===== config.mk =====
export PLATFORM = ihp-sg13g2
export DESIGN_NAME = re_control_multi
export DESIGN_NICKNAME = d
export VERILOG_FILES = /design/src/rtl/re_control_multi_pkg.sv /design/src/rtl/re_control_multi_exp.sv /design/src/rtl/re_control_multi.sv
export SDC_FILE = /design/constraint.sdc
export NUM_CORES = 1
export LEC_CHECK = 0
export ABC_AREA = 1
export ABC_CLOCK_PERIOD_IN_PS = 1020
export BUFFER_PORTS_ARGS = -buffer_cell sg13g2_buf_2
export CAP_MARGIN = 10
export CORE_UTILIZATION = 35
export CTS_BUF_LIST = sg13g2_buf_2 sg13g2_buf_4 sg13g2_buf_8
export DETAILED_ROUTE_END_ITERATION = 7
export HOLD_SLACK_MARGIN = 0.15
export SYNTH_ARGS = -nofsm -noshare
export SYNTH_HDL_FRONTEND = slang
export SYNTH_SLANG_ARGS = --single-unit
export TNS_END_PERCENT = 5

===== constraint.sdc =====
create_clock -name clk -period 1.02 [get_ports clk]
set_input_delay 0.153 -clock clk [delete_from_list [all_inputs] [get_ports clk]]
set_output_delay 0.153 -clock clk [all_outputs]
set_load 0.1 [all_outputs]

===== src/rtl/re_control_multi_pkg.sv =====
// Shared types and helpers for the row readout/exposure controller.
// RE_CDS_EN selects the 5-step correlated-double-sampling row sequence.
package re_ctrl_pkg;

  typedef enum logic [1:0] {
    IDLE,
    EXPOSURE,
    READOUT
  } state_t;

  typedef enum logic [1:0] {
    SEL,
    SEL_ADC,
    GAP
  } phase_t;

`ifdef RE_CDS_EN
  localparam int ROW_STEPS = 5;
`else
  localparam int ROW_STEPS = 4;
`endif

  function automatic int readout_len(input int num_rows);
    return 2 + ROW_STEPS * num_rows;
  endfunction

  function automatic phase_t row_phase(input int p);
    phase_t ph;
    ph = SEL;
`ifdef RE_CDS_EN
    if (p == 4)
      ph = GAP;
    else if (p == 1 || p == 3)
      ph = SEL_ADC;
`else
    if (p == 3)
      ph = GAP;
    else if (p == 1)
      ph = SEL_ADC;
`endif
    return ph;
  endfunction

endpackage


===== src/rtl/re_control_multi_exp.sv =====
// Saturating up/down exposure-time register.
// Both or neither control asserted holds the value.
module re_exp_time_reg #(
  parameter int EXP_W       = 5,
  parameter int EXP_MIN     = 2,
  parameter int EXP_MAX     = 30,
  parameter int EXP_DEFAULT = 5
) (
  input  logic             clk,
  input  logic             reset,
  input  logic             increase,
  input  logic             decrease,
  output logic [EXP_W-1:0] t_exp
);

  always_ff @(posedge clk) begin
    if (!reset)
      t_exp <= EXP_W'(EXP_DEFAULT);
    else if (increase && !decrease &&
             t_exp < EXP_W'(EXP_MAX))
      t_exp <= t_exp + 1'b1;
    else if (decrease && !increase &&
             t_exp > EXP_W'(EXP_MIN))
      t_exp <= t_exp - 1'b1;
  end

endmodule


===== src/rtl/re_control_multi.sv =====
// Multi-row erase/exposure/readout sequencer, all outputs registered.
// Optional RE_CDS_EN adds a second ADC sample per row and adc_sig.
module re_control_multi
  import re_ctrl_pkg::*;
#(
  parameter int NUM_ROWS    = 2,
  parameter int EXP_W       = 5,
  parameter int EXP_MIN     = 2,
  parameter int EXP_MAX     = 30,
  parameter int EXP_DEFAULT = 5
) (
  input  logic                clk,
  input  logic                reset,
  input  logic                init,
  input  logic                continuous,
  input  logic                abort,
  input  logic                increase,
  input  logic                decrease,
  output logic [NUM_ROWS-1:0] nre,
  output logic                adc,
  output logic                expose,
  output logic                erase,
  output logic                busy,
  output logic                frame_done,
`ifdef RE_CDS_EN
  output logic                adc_sig,
`endif
  output logic [EXP_W-1:0]    t_exp
);

  localparam int L  = readout_len(NUM_ROWS);
  localparam int SW = $clog2(L + 1);

  state_t              state, state_n;
  logic [EXP_W-1:0]    exp_cnt, exp_cnt_n;
  logic [EXP_W-1:0]    t_shadow, t_shadow_n;
  logic [SW-1:0]       step, step_n;
  logic [NUM_ROWS-1:0] nre_n;
  logic                adc_n;
  logic                done_n;
  phase_t              ph;
`ifdef RE_CDS_EN
  logic                adc_sig_n;
`endif

  re_exp_time_reg #(
    .EXP_W      (EXP_W),
    .EXP_MIN    (EXP_MIN),
    .EXP_MAX    (EXP_MAX),
    .EXP_DEFAULT(EXP_DEFAULT)
  ) u_exp (
    .clk     (clk),
    .reset   (reset),
    .increase(increase),
    .decrease(decrease),
    .t_exp   (t_exp)
  );

  always_comb begin
    state_n    = state;
    exp_cnt_n  = exp_cnt;
    step_n     = step;
    t_shadow_n = t_shadow;
    done_n     = 1'b0;
    unique case (state)
      IDLE: begin
        if ((init || continuous) && !abort) begin
          state_n    = EXPOSURE;
          exp_cnt_n  = '0;
          t_shadow_n = t_exp;
        end
      end
      EXPOSURE: begin
        if (abort) begin
          state_n   = IDLE;
          exp_cnt_n = '0;
        end else if (exp_cnt == t_shadow - 1'b1) begin
          state_n   = READOUT;
          exp_cnt_n = '0;
          step_n    = '0;
        end else begin
          exp_cnt_n = exp_cnt + 1'b1;
        end
      end
      READOUT: begin
        if (abort) begin
          state_n = IDLE;
          step_n  = '0;
        end else if (step == SW'(L - 1)) begin
          state_n = IDLE;
          step_n  = '0;
          done_n  = 1'b1;
        end else begin
          step_n = step + 1'b1;
        end
      end
      default: begin
        state_n   = IDLE;
        exp_cnt_n = '0;
        step_n    = '0;
      end
    endcase
  end

  // Outputs are decoded from the next state so they land in flops.
  always_comb begin
    nre_n = '1;
    adc_n = 1'b0;
    ph    = GAP;
`ifdef RE_CDS_EN
    adc_sig_n = 1'b0;
`endif
    if (state_n == READOUT) begin
      for (int r = 0; r < NUM_ROWS; r++) begin
        for (int p = 0; p < ROW_STEPS; p++) begin
          if (int'(step_n) == 2 + ROW_STEPS * r + p) begin
            ph = row_phase(p);
            if (ph != GAP)
              nre_n[r] = 1'b0;
            adc_n = (ph == SEL_ADC);
`ifdef RE_CDS_EN
            adc_sig_n = (p == 3);
`endif
          end
        end
      end
    end
  end

  always_ff @(posedge clk) begin
    if (!reset) begin
      state      <= IDLE;
      exp_cnt    <= '0;
      step       <= '0;
      t_shadow   <= '0;
      nre        <= '1;
      adc        <= 1'b0;
      expose     <= 1'b0;
      erase      <= 1'b1;
      busy       <= 1'b0;
      frame_done <= 1'b0;
`ifdef RE_CDS_EN
      adc_sig    <= 1'b0;
`endif
    end else begin
      state      <= state_n;
      exp_cnt    <= exp_cnt_n;
      step       <= step_n;
      t_shadow   <= t_shadow_n;
      nre        <= nre_n;
      adc        <= adc_n;
      expose     <= (state_n == EXPOSURE);
      erase      <= (state_n == IDLE);
      busy       <= (state_n != IDLE);
      frame_done <= done_n;
`ifdef RE_CDS_EN
      adc_sig    <= adc_sig_n;
`endif
    end
  end

endmodule


==> flow_metrics.py <==
metrics = {
    "sta": {
        "final-hold-violation-count": 0,
        "worst_slew_pin_slew_ns": 0.216,
        "setup_violations": 16,
        "finalCritPeriodShare_pct": 120,
        "fin_crit_ns": 1.22,
        "fin_ws_ns": -0.205,
        "fin_skew_ns": 0.00704,
        "slew_headroom_pct": 91.4,
        "rsz0062_at_grt": "true",
        "drv_slew": 0,
        "clock.fmax_mhz": 817,
        "fanout_violations": 0,
        "setup_tns_ns": -1.32,
    },
    "worst_setup_path": {
        "cp_cell_sequence": "xnor2_1, nand2_1, nand2_1, nand2_2, nand2_2, nand3_1, nand3_1, nand2_2, nor2_1, nand2_1, nand2_1, nand2_1",
        "crit_type": "flip-flop to flip-flop",
        "crit_buf_inv": 0,
        "cp_slowest_cell": "dfrbpq_2",
        "cpLargestDelayFamily": "simple AND/OR/NAND/NOR gates",
        "cp_data_required_time_ns": 1.10,
        "path_common_cell": "nand2_1",
        "path_max_fanout": 4,
        "cp.arrival_ns": 1.31,
        "startpoint_type": "flip-flop",
        "end_kind": "flip-flop",
        "max_stage_delay_ns": 0.20,
    },
    "place": {
        "portBuffers": 18,
        "hpwl_mm": 3.87,
        "place.gp.congestion": 0.458,
    },
    "yosys": {
        "synth_seq_cells": 27,
        "ys.warnings.count": 1,
        "yosysSeqAreaShare_pct": 48.0,
        "synth_cell_types": 27,
        "postSynthAreaPerCell_um2": 14.1,
        "syn_area_um2": 2760,
        "synth_top_area_share_pct": 48.0,
        "synth.area.top_cells": "dfrbpq_1, nand2_1, a21oi_1",
        "syn-instance-count": 196,
        "synth_largest_area_cell": "dfrbpq_1",
    },
    "run": {
        "cap_violations": 0,
    },
    "die": {
        "initial_core_util_pct": 35.9,
        "die_h_um": 124,
        "coreArea_um2": 7680,
        "tapCellCount": 0,
        "die_w_um": 124,
        "dieArea_um2": 15300,
        "rows": 23,
        "num_io_pins": 19,
    },
    "power": {
        "power_uw": 2390,
        "leakage_uw": 0.261,
        "ir_drop_uv": 7940,
        "p_per_area_nw_per_um2": 640,
    },
    "global_routing": {
        "use_metal4_pct": 0,
        "grtUsagemetal2_pct": 12.4,
        "use_metal3_pct": 7.23,
        "top_usage_layer": "Metal2",
        "grt_pass1_wl_mm": 8.38,
        "grtUsageTotal_pct": 4.74,
        "grt_pass1_vias": 1507,
        "gr-total-overflow": 0,
        "grt_max_degree": 9,
        "grt_antenna_before_repair": 0,
    },
    "cts": {
        "cts_buffer_depth": 2,
        "cts_setup_buffers": 0,
        "ctsRootBufferMaster": "buf_4",
        "cts_inserted_buffers": 5,
        "cts_tree": "built",
        "htree_levels": 2,
        "path_clk_slew_ns": 0.05,
        "clock_sinks": 27,
        "insertion_delay_ns": 0.20,
    },
    "min_path": {
        "hold_path_class": "primary input to flip-flop",
    },
    "finish": {
        "fin_nets": 316,
        "fillCellCount": 481,
        "post-route-util_pct": 48.6,
        "multi_input_area_um2": 1270,
        "drive_above_1_share_pct": 19.7,
        "area_growth_pct": 35.4,
        "n_antenna_cell": 0,
        "ff_latch_area_um2": 1340,
    },
    "detailed_routing": {
        "ant_nets": 0,
        "dr.first_iter.drc_count": 46,
        "vias": 1469,
        "finalWirelength_mm": 4.77,
        "drt_first_pass_iters": 4,
        "viasPerCell": 4.74,
        "post_drt_wl_per_cell_um": 15.4,
        "drc": 0,
    },
    "status": {
        "status": "complete, but fails checks",
        "violations": "setup timing",
    },
}
## cell usage after synthesis, drive strengths merged
| cell type | number |
|---|---|
| tiehi | 1 |
| a21oi | 21 |
| xnor2 | 5 |
| xor2 | 2 |
| nor3 | 5 |
| nand3 | 12 |
| and2 | 1 |
| o21ai | 15 |
| and3 | 1 |
| dfrbpq | 27 |
| nand2b | 4 |
| buf | 1 |
| nand2 | 37 |
| inv | 29 |
| a21o | 1 |
| nand4 | 3 |
| nor2 | 25 |
| nor2b | 4 |
| nor4 | 1 |
| or2 | 1 |
## where the power goes
group          switching [uW]  total, uW  internal (uW)
combinational             278        424            146
clock                     235        457            222
sequential               29.8       1510           1480
total                     543       2390           1850
## layer usage
layer	wire (um)	share of wire, %
Metal5	0	0
Metal2	2790	58
Metal4	48	1.0
Metal3	1930	40
## repair_timing
item / CTS / global route
hold buffers: 1 / 0
setup endpoints to repair: 17 / 21
endpoints found under the hold margin: 1 / 0
pin swaps: 2 / 3
resized for setup: 5 / 6
## cells by family after synthesis
family	Yosys count	synth area share, %
AND/OR/NAND/NOR	94	28.8
flip-flops	27	48.0
other	1	0.263
AO/OA/AOI/OAI	37	12.5
XOR/XNOR	7	3.69
buffers and inverters	30	6.71
## final timing paths
kind,from,endpoint,slack (ns),cells after the start
max reg2reg,exp_cnt[4],nre[1],-0.20,12
max,exp_cnt[4],nre[1],-0.20,12
min reg2reg,u_exp.t_exp[4],t_shadow[4],0.34,2
min,abort,frame_done,0.28,4
## sequential cells by signal (all words and copies together) (netlist names)
signal       count
adc              1
u_exp.t_exp      5
t_shadow         5
step             4
exp_cnt          5
busy             1
nre              2
erase            1
state            2
frame_done       1
## worst register-to-register path: stages (launching register included)
cell	delay, ns
dfrbpq_2	0.20
xnor2_1	0.16
nand2_1	0.09
nand2_1	0.05
nand2_2	0.05
nand2_2	0.04
nand3_1	0.16
nand3_1	0.08
nand2_2	0.08
nor2_1	0.08
nand2_1	0.06
nand2_1	0.04
nand2_1	0.04
## placed cells by master (no fill, tap or decap), drive strengths merged
master and count:
a21oi 21, xnor2 5, tiehi 27, o21ai 15, or2 1, and2 1
and3 1, nand2b 4, buf 87, nand4 3, xor2 2, a21o 1
nand2 37, nor2b 4, inv 30, nand3 12, dfrbpq 27, nor2 25
nor3 5, nor4 1, dlygate4sd3 1
## final cells by class
cell class              count  share of cell area (%)
tie cells                  27                    5.25
inverters                  29                    4.76
multi-input cells         138                    34.1
flip-flops and latches     27                    35.9
clock inverters             1                   0.146
repair buffers             81                    17.4
clock buffers               7                    2.43
## stage by stage
step | setup slack [ns] | area, um^2 | hold WS [ns] | cells
global placement | -0.193 | 3590 | 0.311 | 301
global route | -0.326 | 3730 | 0.286 | 310
floorplan | -0.169 | 2970 | 0.295 | 222
finish | -0.205 | 3730 | 0.284 | 310
detailed placement | -0.204 | 3590 | 0.312 | 301
CTS | -0.216 | 3720 | 0.270 | 310
Power figures use the tool's default switching activity.
